===== src/rtl/vga_dot_clock_gen.sv =====
// -----------------------------------------------------------------------------
// vga_dot_clock_gen
//
// Fractional-N dot-clock generator for the VGA timing path. A phase
// accumulator advances by a constant increment on every board clock edge.
// The accumulator MSB, registered, becomes the dot clock. A one-board-cycle
// strobe marks each dot-clock rising edge, so downstream VGA logic can stay
// on the board clock and use the strobe as a clock enable.
//
// Parameters
//   BOARD_HZ    board clock frequency in Hz
//   DOT_HZ      target dot-clock frequency in Hz (0 < DOT_HZ <= BOARD_HZ/2)
//   ACC_W       phase accumulator width (8..32)
//   LOCK_CYCLES dot-clock rising edges after reset before locked (1..65535)
//
// Ports
//   board     in   board clock; every flop uses its rising edge
//   rst_n     in   asynchronous active-low reset
//   dotclock  out  generated dot clock, taken directly from a flop
//   dot_stb   out  single-cycle pulse in the cycle dotclock is newly high
//   locked    out  high once LOCK_CYCLES strobes have occurred since reset
// -----------------------------------------------------------------------------
module vga_dot_clock_gen #(
    parameter int BOARD_HZ    = 50_000_000,
    parameter int DOT_HZ      = 25_000_000,
    parameter int ACC_W       = 24,
    parameter int LOCK_CYCLES = 16
) (
    input  logic board,
    input  logic rst_n,
    output logic dotclock,
    output logic dot_stb,
    output logic locked
);

    // -------------------------------------------------------------------------
    // Elaboration-time parameter checks
    // -------------------------------------------------------------------------
    // The ratio test is done as 2*DOT_HZ > BOARD_HZ in 64 bits so an odd
    // BOARD_HZ is judged exactly rather than through a truncated BOARD_HZ/2.
    localparam longint DOT_L   = longint'(DOT_HZ);
    localparam longint BOARD_L = longint'(BOARD_HZ);

    generate
        if (BOARD_HZ <= 0) begin : g_bad_board
            $error("vga_dot_clock_gen: BOARD_HZ must be positive");
        end
        if (DOT_HZ <= 0 || (2 * DOT_L) > BOARD_L) begin : g_bad_dot
            $error("vga_dot_clock_gen: DOT_HZ must satisfy 0 < DOT_HZ <= BOARD_HZ/2");
        end
        if (ACC_W < 8 || ACC_W > 32) begin : g_bad_accw
            $error("vga_dot_clock_gen: ACC_W must be within 8..32");
        end
        if (LOCK_CYCLES < 1 || LOCK_CYCLES > 65535) begin : g_bad_lock
            $error("vga_dot_clock_gen: LOCK_CYCLES must be within 1..65535");
        end
    endgenerate

    // Widths and divisors fall back to harmless values when a parameter is
    // illegal, so elaboration reaches the $error above instead of tripping
    // over a negative width or a division by zero first.
    localparam int     W       = (ACC_W >= 8 && ACC_W <= 32) ? ACC_W : 24;
    localparam longint BOARD_D = (BOARD_HZ > 0) ? BOARD_L : 64'sd1;

    // -------------------------------------------------------------------------
    // Phase increment, rounded to nearest:
    //   INC = floor((DOT_HZ * 2^W + BOARD_HZ/2) / BOARD_HZ)
    // With DOT_HZ <= BOARD_HZ/2 this is at most 2^(W-1), so it always fits
    // in W bits and the MSB can never skip a 0->1 transition.
    // -------------------------------------------------------------------------
    localparam longint INC_WIDE = ((DOT_L <<< W) + (BOARD_D / 2)) / BOARD_D;
    localparam logic [W-1:0] INC = INC_WIDE[W-1:0];

    localparam logic [15:0] LOCK_TARGET = 16'(LOCK_CYCLES);

    // -------------------------------------------------------------------------
    // State
    // -------------------------------------------------------------------------
    logic [W-1:0] acc_q;
    logic [W-1:0] acc_d;
    logic         dotclock_q;
    logic         dotclock_d;
    logic         dot_stb_q;
    logic         dot_stb_d;
    logic [15:0]  lock_cnt_q;
    logic [15:0]  lock_cnt_d;
    logic         locked_q;
    logic         locked_d;

    // -------------------------------------------------------------------------
    // Next-state logic
    // -------------------------------------------------------------------------
    always_comb begin
        // Accumulator wraps naturally modulo 2^W.
        acc_d = acc_q + INC;

        // dotclock follows the MSB of the value being loaded, so it changes
        // on the same edge as the accumulator and needs no extra delay stage.
        dotclock_d = acc_d[W-1];

        // Rising MSB only; a wrap (MSB 1->0) yields a falling edge, no strobe.
        dot_stb_d = acc_d[W-1] & ~acc_q[W-1];

        // Saturating strobe counter; it freezes at the lock target.
        lock_cnt_d = lock_cnt_q;
        if (dot_stb_d && (lock_cnt_q != LOCK_TARGET)) begin
            lock_cnt_d = lock_cnt_q + 16'd1;
        end

        // Comparing the next count makes locked rise on the same edge as the
        // LOCK_CYCLES-th strobe. The counter never leaves the target once
        // reached, so locked stays high until reset.
        locked_d = (lock_cnt_d == LOCK_TARGET);
    end

    // -------------------------------------------------------------------------
    // Registers
    // -------------------------------------------------------------------------
    always_ff @(posedge board or negedge rst_n) begin
        if (!rst_n) begin
            acc_q      <= '0;
            dotclock_q <= 1'b0;
            dot_stb_q  <= 1'b0;
            lock_cnt_q <= 16'd0;
            locked_q   <= 1'b0;
        end else begin
            acc_q      <= acc_d;
            dotclock_q <= dotclock_d;
            dot_stb_q  <= dot_stb_d;
            lock_cnt_q <= lock_cnt_d;
            locked_q   <= locked_d;
        end
    end

    // -------------------------------------------------------------------------
    // Outputs: all straight from flops, so dotclock is glitch-free and has
    // zero skew relative to dot_stb.
    // -------------------------------------------------------------------------
    assign dotclock = dotclock_q;
    assign dot_stb  = dot_stb_q;
    assign locked   = locked_q;

endmodule


===== config.mk =====
export PLATFORM = ihp-sg13g2
export DESIGN_NAME = vga_dot_clock_gen
export DESIGN_NICKNAME = d
export VERILOG_FILES = /design/src/rtl/vga_dot_clock_gen.sv
export SDC_FILE = /design/constraint.sdc
export NUM_CORES = 1
export LEC_CHECK = 0
export BUFFER_PORTS_ARGS = -buffer_cell sg13g2_buf_2
export CAP_MARGIN = 15
export CORE_MARGIN = 35
export CORE_UTILIZATION = 30
export DETAILED_ROUTE_END_ITERATION = 7
export GPL_TIMING_DRIVEN = 0
export PLACE_DENSITY = 0.55
export SLEW_MARGIN = 20
export SYNTH_ARGS = -nofsm -noshare
export SYNTH_HDL_FRONTEND = slang
export SYNTH_SLANG_ARGS = --single-unit

===== constraint.sdc =====
create_clock -name board -period 3.1 [get_ports board]
set_input_delay 0.31 -clock board [delete_from_list [all_inputs] [get_ports board]]
set_output_delay 0.31 -clock board [all_outputs]
set_load 0.02 [all_outputs]

==> results of run 1 <==
## cells in the mapped netlist
cell type | number | area share [%]
nand3_1 | 7 | 4.2
or2_1 | 1 | 0.60
a221oi_1 | 1 | 0.96
dfrbpq_1 | 18 | 58
nor3_1 | 6 | 3.6
buf_4 | 1 | 0.96
xor2_1 | 3 | 2.9
xnor2_1 | 13 | 12
or4_1 | 1 | 0.96
and4_1 | 1 | 0.96
nor4_2 | 1 | 1.4
buf_1 | 1 | 0.48
nand4_1 | 2 | 1.4
and2_1 | 2 | 1.2
nor4_1 | 1 | 0.72
and3_1 | 1 | 0.84
nand3b_1 | 2 | 1.7
o21ai_1 | 1 | 0.60
inv_1 | 3 | 1.1
nor2_1 | 3 | 1.4
nor2b_1 | 1 | 0.60
nand2_1 | 6 | 2.9
## metrics by stage
step / setup WS, ns / utilization, % / cells / instance area [um2] / hold WS [ns]
finish: 1.808 / 34.46 / 91 / 1666 / 0.2939
global route: 1.684 / 34.46 / 91 / 1666 / 0.3110
floorplan: 1.948 / - / 76 / 1517 / 0.2672
detailed placement: 1.809 / 32.73 / 84 / 1582 / 0.2866
CTS: 1.801 / 34.46 / 91 / 1666 / 0.2982
global placement: 1.800 / 32.13 / 80 / 1553 / 0.2824
## flip-flops by register name, indices dropped and copies added, names as in the netlist
register    count
locked          1
acc_q           1
lock_cnt_q     16
## power groups by stage
stage	Combinational [W]	Sequential (W)	Clock (W)
6_report	0.00000393	0.000308	0.000113
5_1_grt	0.00000448	0.000308	0.000127
4_1_cts	0.00000421	0.000308	0.000118
3_5_place_dp	0.00000422	0.000312	0
3_3_place_gp	0.00000329	0.000312	0
2_1_floorplan	0.00000000834	0.000312	0
## placed cells by master (no fill, tap or decap), drive strengths merged
cell / count
dfrbpq: 18
buf: 15
xnor2: 13
nand3: 7
nand2: 6
nor3: 6
inv: 5
xor2: 3
nor2: 3
nand3b: 2
and2: 2
nand4: 2
nor4: 2
and3: 1
nor2b: 1
or4: 1
or2: 1
and4: 1
o21ai: 1
a221oi: 1
## layout make-up
cell class                 instances  area [um2]
fill                             322        3168
sequential                        18       881.8
multi-input combinational         53       596.9
clock buffer                       5       72.58
timing repair buffer               8       65.32
buffer                             2       21.77
inverter                           3       16.33
clock inverter                     2       10.89
## critical path: cells and delay by family, from the launching register on
kind / cells / cell delay [ns]
and+or+nand+nor: 3 / 0.54
DFF: 1 / 0.24
buffers and inverters: 1 / 0.22
AOI/OAI and AO/OA: 1 / 0.14
## path summary, 6_finish.rpt
| path | slack (ns) | end | depth (start not counted) |
|---|---|---|---|
| setup / recovery | 1.81 | locked | 5 |
| hold / removal | 0.29 | lock_cnt_q[15] | 1 |
| setup reg to reg | 1.81 | locked | 5 |
| hold reg to reg | 0.29 | lock_cnt_q[15] | 1 |
| max in group asynchronous | 2.40 | lock_cnt_q[2] | 3 |
| min in group asynchronous | 0.41 | lock_cnt_q[7] | 2 |
## cell families after synthesis
| kind of cell | Yosys count |
|---|---|
| compound gates | 2 |
| xor+xnor | 16 |
| buf+inv | 5 |
| flops | 18 |
| simple gates | 35 |
## per-layer routing
| layer | vias up | share of wire [%] | routed length (um) | GRT usage, % |
|---|---|---|---|---|
| Metal5 | - | 0 | 0 | 0 |
| Metal4 | 0 | 0.15 | 3 | 0 |
| Metal3 | 2 | 47 | 945 | 2.761 |
| Metal2 | 245 | 53 | 1081 | 3.507 |
| Metal1 | 303 | - | - | - |
==> flow_metrics.py, run 1 <==
metrics = {
    "global_routing": {
        "track_usage_pct": 1.550,
        "first_global_vias": 587,
        "grt_max_degree": 9,
        "antenna_found_initial": 0,
        "overflow": 0,
        "grt_pass1_wl_mm": 3.376,
    },
    "timing": {
        "worstMarginPinSlew_ns": 0.2268,
        "drv_fanout": 0,
        "rsz0062_at_grt": "false",
        "max_freq_mhz": 773.9,
        "setup_viol": 0,
        "slew_violations": 0,
        "fin_tns_setup_ns": 0,
        "period_needed_ns": 1.292,
        "timing.final.crit_share_pct": 41.68,
        "hold_viol": 0,
        "fin_skew_ns": 0.002649,
        "slew_headroom_pct": 90.95,
    },
    "cts": {
        "h-tree-depth": 2,
        "cts_setup_buffers": 0,
        "clk_pin_slew_ns": 0.04,
        "post_cts_resize_count": 0,
        "clk_latency_ns": 0.18,
        "cts_tree": "done",
        "clock-sinks": 18,
        "numCtsBuffers": 5,
        "cts_buffer_depth": 2,
        "hold_buffers": 0,
        "cts-root-buf": "buf_4",
    },
    "die": {
        "design.portCount": 5,
        "start_util_pct": 31.38,
        "tapCellCount": 0,
        "placementRows": 18,
        "fp.coreArea_um2": 4834,
        "die_width_um": 141.1,
        "die_area_um2": 19910,
        "fp.dieH_um": 141.1,
    },
    "yosys": {
        "synth_comb_area_leader": "simple AND/OR/NAND/NOR gates",
        "synth_compound_area_share_pct": 1.555,
        "synth-simple-area-share_pct": 22.49,
        "postSynthCellCount": 76,
        "yosysUniqueCellTypes": 22,
        "synthMuxAreaShare_pct": 0,
        "yosysSeqAreaShare_pct": 58.13,
        "synthesis.nets": 78,
        "ys_ff_latch": 18,
        "yosysWarnings": 1,
        "synth_xor_xnor_area_share_pct": 15.31,
        "syn-cell-area_um2": 1517,
        "avgSynthCellArea_um2": 19.96,
    },
    "min_path": {
        "hp-class": "register to register",
        "min-delay-start": "lock_cnt_q[15]",
    },
    "worst_setup_path": {
        "cp.arrival_ns": 1.33,
        "cp-end-kind": "register",
        "crit_path_start_kind": "register",
        "cp_slowest_stage_delay_ns": 0.24,
        "crit_path_start": "lock_cnt_q[2]",
        "cp_slowest_cell": "dfrbpq_1",
        "critical_path.cell_chain": "nand3_1, nor4_2, buf_1, nand3_1, a221oi_1",
        "worstSetupPathType": "register to register",
        "crit_top_cell": "nand3_1",
        "worstPathRequired_ns": 3.14,
        "crit-reg2reg-launch": "lock_cnt_q[2]",
        "path_max_fanout": 8,
    },
    "power_and_ir_drop": {
        "clkPwrFrac_pct": 26.7,
        "power_frac_seq_pct": 72.4,
        "p_sw_w": 0.00005518,
        "p_comb_share_pct": 0.9,
        "swShare_pct": 12.96,
        "power_density_nw_per_um2": 255.5,
        "p_int_w": 0.0003702,
        "power_leakage_nw": 202.9,
        "power_w": 0.0004256,
        "ir_drop_mv": 2.955,
    },
    "detailed_routing": {
        "wl_per_cell_um": 22.32,
        "viasPerCell": 6.044,
        "vias": 550,
        "dr.pass1.iters": 2,
        "drtAntennaViolNets": 0,
        "remaining_drc_errors": 0,
        "first_iter_violations": 6,
        "totalWireLength_mm": 2.031,
    },
    "layout": {
        "drive_above_1_share_pct": 12.09,
        "diodes": 0,
        "syn_to_final_growth_pct": 9.809,
        "fin_nets": 93,
    },
    "placed_design": {
        "globalplace.congestion": 0.4680,
        "dp_hpwl_mm": 1.504,
        "port_buffers": 4,
    },
    "job": {
        "drv_cap": 0,
    },
    "run_status": {
        "status": "complete, no violations",
    },
}
No activity file was read; power rests on OpenSTA's default activity.
==> inputs of run 2 (changes only) <==
--- a/config.mk
+++ b/config.mk
@@ -11,7 +11,7 @@
 export CORE_UTILIZATION = 30
 export DETAILED_ROUTE_END_ITERATION = 7
 export GPL_TIMING_DRIVEN = 0
-export PLACE_DENSITY = 0.55
+export PLACE_DENSITY = 0.57
 export SLEW_MARGIN = 20
 export SYNTH_ARGS = -nofsm -noshare
 export SYNTH_HDL_FRONTEND = slang
==> constraint.sdc (replaced) <==
create_clock -name board -period 1.15 [get_ports board]
set_input_delay 0.115 -clock board [delete_from_list [all_inputs] [get_ports board]]
set_output_delay 0.115 -clock board [all_outputs]
set_load 0.02 [all_outputs]
==> flow_metrics.py, run 2 (same netlist as run 1, synthesis figures left out) <==
metrics = {
    "run_status": {
        "status": "complete, no violations",
    },
    "worst_setup_path": {
        "worstSetupPathType": "register to register",
        "path_max_fanout": 8,
        "cp-end-kind": "register",
        "cp.arrival_ns": 1.14,
        "crit_path_start_kind": "register",
        "worstPathRequired_ns": 1.22,
    },
    "power_and_ir_drop": {
        "p_sw_w": 0.0001544,
        "swShare_pct": 13.38,
        "power_density_nw_per_um2": 676.6,
        "p_int_w": 0.0009993,
        "p_comb_share_pct": 0.9,
        "power_leakage_nw": 203.4,
        "clkPwrFrac_pct": 26.9,
        "power_frac_seq_pct": 72.2,
        "ir_drop_mv": 2.279,
    },
    "layout": {
        "regMostFlops": "lock_cnt_q",
        "fin_nets": 97,
        "regArea_um2": 885.4,
        "drive_above_1_share_pct": 14.74,
        "largest_register_ffs": 16,
        "final_common_cell": "dfrbpq_1",
        "layout_common_cells": "dfrbpq_1, xnor2_1, buf_1, nand3_1, buf_4",
        "diodes": 0,
        "syn_to_final_growth_pct": 12.44,
        "multiInputGateArea_um2": 596.9,
        "fillers": 313,
    },
    "timing": {
        "fin_tns_setup_ns": 0,
        "setup_viol": 0,
        "rsz0062_at_grt": "false",
        "max_freq_mhz": 931.6,
        "worstMarginPinSlew_ns": 0.2390,
        "fin_skew_ns": 0.001806,
        "timing.final.crit_share_pct": 93.34,
        "period_needed_ns": 1.073,
        "drv_fanout": 0,
        "hold_slack_ns": 0.1320,
        "slew_headroom_pct": 90.47,
        "slew_violations": 0,
        "hold_viol": 0,
    },
    "job": {
        "drv_cap": 0,
    },
    "cts": {
        "cts_buffer_depth": 2,
        "clk_pin_slew_ns": 0.04,
        "numCtsBuffers": 5,
        "cts_tree": "done",
        "clk_latency_ns": 0.19,
        "cts-root-buf": "buf_4",
        "h-tree-depth": 2,
        "clock-sinks": 18,
    },
    "detailed_routing": {
        "viasPerCell": 5.874,
        "drtAntennaViolNets": 0,
        "totalWireLength_mm": 2.174,
        "remaining_drc_errors": 0,
        "dr.pass1.iters": 3,
        "vias": 558,
        "first_iter_violations": 14,
        "wl_per_cell_um": 22.88,
    },
    "die": {
        "die_area_um2": 19910,
        "placementRows": 18,
        "tapCellCount": 0,
        "fp.coreArea_um2": 4834,
        "design.portCount": 5,
        "die_width_um": 141.1,
        "fp.dieH_um": 141.1,
        "start_util_pct": 31.38,
    },
    "placed_design": {
        "globalplace.congestion": 0.4654,
        "dp_hpwl_mm": 1.571,
        "port_buffers": 4,
    },
    "global_routing": {
        "grt_max_degree": 9,
        "first_global_vias": 610,
        "antenna_found_initial": 0,
        "overflow": 0,
        "track_usage_pct": 1.660,
        "grt_pass1_wl_mm": 3.528,
    },
    "min_path": {
        "hp-class": "input port to async pin",
    },
}
## run 2: cell count changes in the layout (fill, tap and decap cells not counted)
cell | before | now
buf_4 | 6 | 7
buf_1 | 5 | 8
dfrbpq_2 | 0 | 2
dfrbpq_1 | 18 | 16
## run 2: worst max-delay path, stage by stage (launching register included)
cell,delay [ns]
dfrbpq_2,0.21
nand3b_1,0.11
buf_4,0.11
nor4_2,0.12
buf_4,0.16
nand4_1,0.12
xnor2_1,0.12
## run 2: layer usage
metal | vias up | GRT usage (%) | wire [um]
Metal1 | 310 | - | -
Metal2 | 248 | 4.050 | 1259
Metal3 | 0 | 2.726 | 914
Metal4 | 0 | 0 | 0
Metal5 | - | 0 | 0
## run 2: path summary, 6_finish.rpt
path,start,endpoint,slack (ns),cells past startpoint
setup / recovery,acc_q[23],lock_cnt_q[14],0.08,6
hold / removal,rst_n,lock_cnt_q[7],0.13,1
setup reg to reg,acc_q[23],lock_cnt_q[14],0.08,6
hold reg to reg,acc_q[23],acc_q[23],0.28,1
max in group asynchronous,rst_n,lock_cnt_q[14],0.44,3
min in group board,acc_q[23],acc_q[23],0.28,1
## run 2: stage by stage
step	util [%]	total power, W	setup slack, ns	cells	cell area [um2]
3_3_place_gp	32.13	0.0008485	-0.1318	80	1553
2_1_floorplan	-	0.0008408	0.02561	76	1517
6_report	35.29	0.001154	0.07660	95	1706
5_1_grt	35.29	0.001183	0.001378	95	1706
4_1_cts	34.80	0.001158	0.008626	93	1682
3_5_place_dp	32.58	0.0008514	-0.06734	83	1575
## run 2: area by class of cell
cell class | instances | area share (%)
Sequential cell | 18 | 51.91
Clock buffer | 5 | 4.255
Clock inverter | 2 | 0.6383
Timing Repair Buffer | 12 | 5.957
Multi-Input combinational cell | 53 | 35.00
Buffer | 2 | 1.277
Inverter | 3 | 0.9574
## run 2: timing repair
action                                  4_1_cts  5_1_grt
pin swaps                                     2        2
endpoints found under the setup margin        6        6
gates resized for setup                       1        3
hold buffers                                  0        0
setup buffers                                 3        2
## run 2: power by group through the flow
stage | Sequential (W) | Clock (W) | Combinational [W]
final | 0.000833 | 0.000310 | 0.0000108
after global routing | 0.000832 | 0.000339 | 0.0000121
after CTS | 0.000831 | 0.000317 | 0.0000112
after detailed placement | 0.000840 | 0 | 0.0000112
after global placement | 0.000840 | 0 | 0.00000834
after floorplan | 0.000841 | 0 | 0.00000000834
==> inputs of run 3 (changes only) <==
--- a/config.mk
+++ b/config.mk
@@ -7,12 +7,13 @@
 export LEC_CHECK = 0
 export BUFFER_PORTS_ARGS = -buffer_cell sg13g2_buf_2
 export CAP_MARGIN = 15
-export CORE_MARGIN = 35
-export CORE_UTILIZATION = 30
+export CORE_AREA = 35 35 98 101
 export DETAILED_ROUTE_END_ITERATION = 7
+export DIE_AREA = 0 0 133 136
 export GPL_TIMING_DRIVEN = 0
-export PLACE_DENSITY = 0.57
+export PLACE_DENSITY = 0.68
 export SLEW_MARGIN = 20
 export SYNTH_ARGS = -nofsm -noshare
 export SYNTH_HDL_FRONTEND = slang
 export SYNTH_SLANG_ARGS = --single-unit
+export TNS_END_PERCENT = 30
==> flow_metrics.py, run 3 (same netlist as run 1, synthesis figures left out) <==
metrics = {
    "run_status": {
        "status": "complete, no violations",
    },
    "power_and_ir_drop": {
        "power_leakage_nw": 137.5,
        "ir_drop_mv": 3.997,
        "power_density_nw_per_um2": 609.8,
        "power_w": 0.001062,
    },
    "layout": {
        "layout_common_cells": "buf_1, dfrbpq_1, xnor2_1, buf_2, nand3_1",
        "fin_area_um2": 1742,
        "regMostFlops": "lock_cnt_q",
        "syn_to_final_growth_pct": 14.83,
        "utilization_pct": 45.80,
        "drive_above_1_share_pct": 15.38,
        "largest_register_ffs": 16,
        "fin_nets": 106,
        "diodes": 0,
        "final_common_cell": "buf_1",
        "fillers": 224,
    },
    "placed_design": {
        "port_buffers": 4,
        "placed_cell_area_um2": 1582,
        "globalplace.congestion": 0.4690,
        "dp_hpwl_mm": 1.538,
        "pre_cts_ws_ns": -0.09455,
    },
    "cts": {
        "cts_tree": "done",
        "cts-root-buf": "buf_2",
        "h-tree-depth": 2,
        "clk_latency_ns": 0.19,
        "clk_pin_slew_ns": 0.05,
        "numCtsBuffers": 5,
        "cts_buffer_depth": 2,
        "clock-sinks": 18,
    },
    "timing": {
        "rsz0062_at_grt": "false",
        "drv_fanout": 0,
        "slew_violations": 0,
        "fin_skew_ns": 0.003850,
        "setup_ws_ns": 0.09044,
        "hold_slack_ns": 0.2379,
        "setup_viol": 0,
        "period_needed_ns": 1.060,
        "timing.final.crit_share_pct": 92.14,
        "worstMarginPinSlew_ns": 0.2295,
        "slew_headroom_pct": 90.85,
        "hold_viol": 0,
        "max_freq_mhz": 943.8,
    },
    "die": {
        "die_area_um2": 18090,
        "placementRows": 16,
        "die_width_um": 133,
        "design.portCount": 5,
        "tapCellCount": 0,
        "fp.dieH_um": 136,
        "fp.coreArea_um2": 3803,
        "start_util_pct": 39.89,
    },
    "detailed_routing": {
        "wl_per_cell_um": 20.93,
        "drtAntennaViolNets": 0,
        "vias": 605,
        "remaining_drc_errors": 0,
        "dr.pass1.iters": 2,
        "totalWireLength_mm": 2.177,
        "viasPerCell": 5.817,
        "first_iter_violations": 49,
    },
    "min_path": {
        "hp-class": "input port to async pin",
    },
    "global_routing": {
        "antenna_found_initial": 0,
        "track_usage_pct": 1.788,
        "grt_max_degree": 9,
        "overflow": 0,
        "grt_pass1_wl_mm": 3.456,
        "first_global_vias": 599,
    },
    "worst_setup_path": {
        "critical_path.cell_chain": "nand3b_1, buf_4, nor4_2, buf_2, nand3_1, a221oi_1",
        "critical-path-top-delay-family": "simple AND/OR/NAND/NOR gates",
        "worstSetupPathType": "register to register",
        "cp.arrival_ns": 1.10,
        "crit_path_start_kind": "register",
        "critical_path_buf_inv_count": 2,
        "cp_slowest_cell": "dfrbpq_2",
        "worstPathRequired_ns": 1.19,
        "cp-end-kind": "register",
        "cp_slowest_stage_delay_ns": 0.19,
        "path_max_fanout": 8,
    },
    "job": {
        "drv_cap": 0,
    },
}
[run 3: cell count changes in the layout (fill, tap and decap cells not counted), sizes merged]
cell,previous run,this run
buf,19,28
[run 3: timing repair]
item	in CTS	in global routing
resized for setup	2	3
setup buffers	2	11
hold buffers	0	0
pin swaps	1	4
setup endpoints to repair	8	5
cloned	0	0
[run 3: worst paths after layout]
kind / from / end / slack, ns / depth (start not counted)
min in group board: lock_cnt_q[6] / lock_cnt_q[6] / 0.30 / 1
hold reg to reg: lock_cnt_q[6] / lock_cnt_q[6] / 0.30 / 1
setup / recovery: acc_q[23] / locked / 0.09 / 6
setup reg to reg: acc_q[23] / locked / 0.09 / 6
max in group asynchronous: rst_n / lock_cnt_q[0] / 0.61 / 3
hold / removal: rst_n / lock_cnt_q[3] / 0.24 / 2
[run 3: cell type report]
type,instances,area (um2),share of cell area (%)
timing repair buffer,21,161.5,9.271
buffer,2,21.77,1.250
clock inverter,2,10.89,0.6250
multi-input combinational,53,596.9,34.27
inverter,3,16.33,0.9375
clock buffer,5,45.36,2.604
sequential,18,889.1,51.04
[run 3: layer usage]
metal	GRT usage (%)	share of wire, %	routed length (um)
Metal5	0	0	0
Metal4	0	1.1	23
Metal2	4.285	55	1207
Metal3	3.010	43	946
[run 3: where the power goes]
part	internal, W	total, W	switching [W]
registers	0.000829	0.000829	0
clock network	0.0000914	0.000221	0.000130
logic	0.00000239	0.0000111	0.00000870
total	0.000923	0.00106	0.000139
[run 3: worst register-to-register path: stages (launching register included)]
cell and delay, ns:
dfrbpq_2 0.19, nand3b_1 0.10, buf_4 0.09, nor4_2 0.13, buf_2 0.15, nand3_1 0.09, a221oi_1 0.16
[run 3: per-stage QoR]
step                      setup TNS (ns)  std cells
final                                  0        104
after global routing                   0        104
after CTS                              0         93
after detailed placement         -0.2601         84
after global placement           -0.4744         80
after floorplan                        0         76
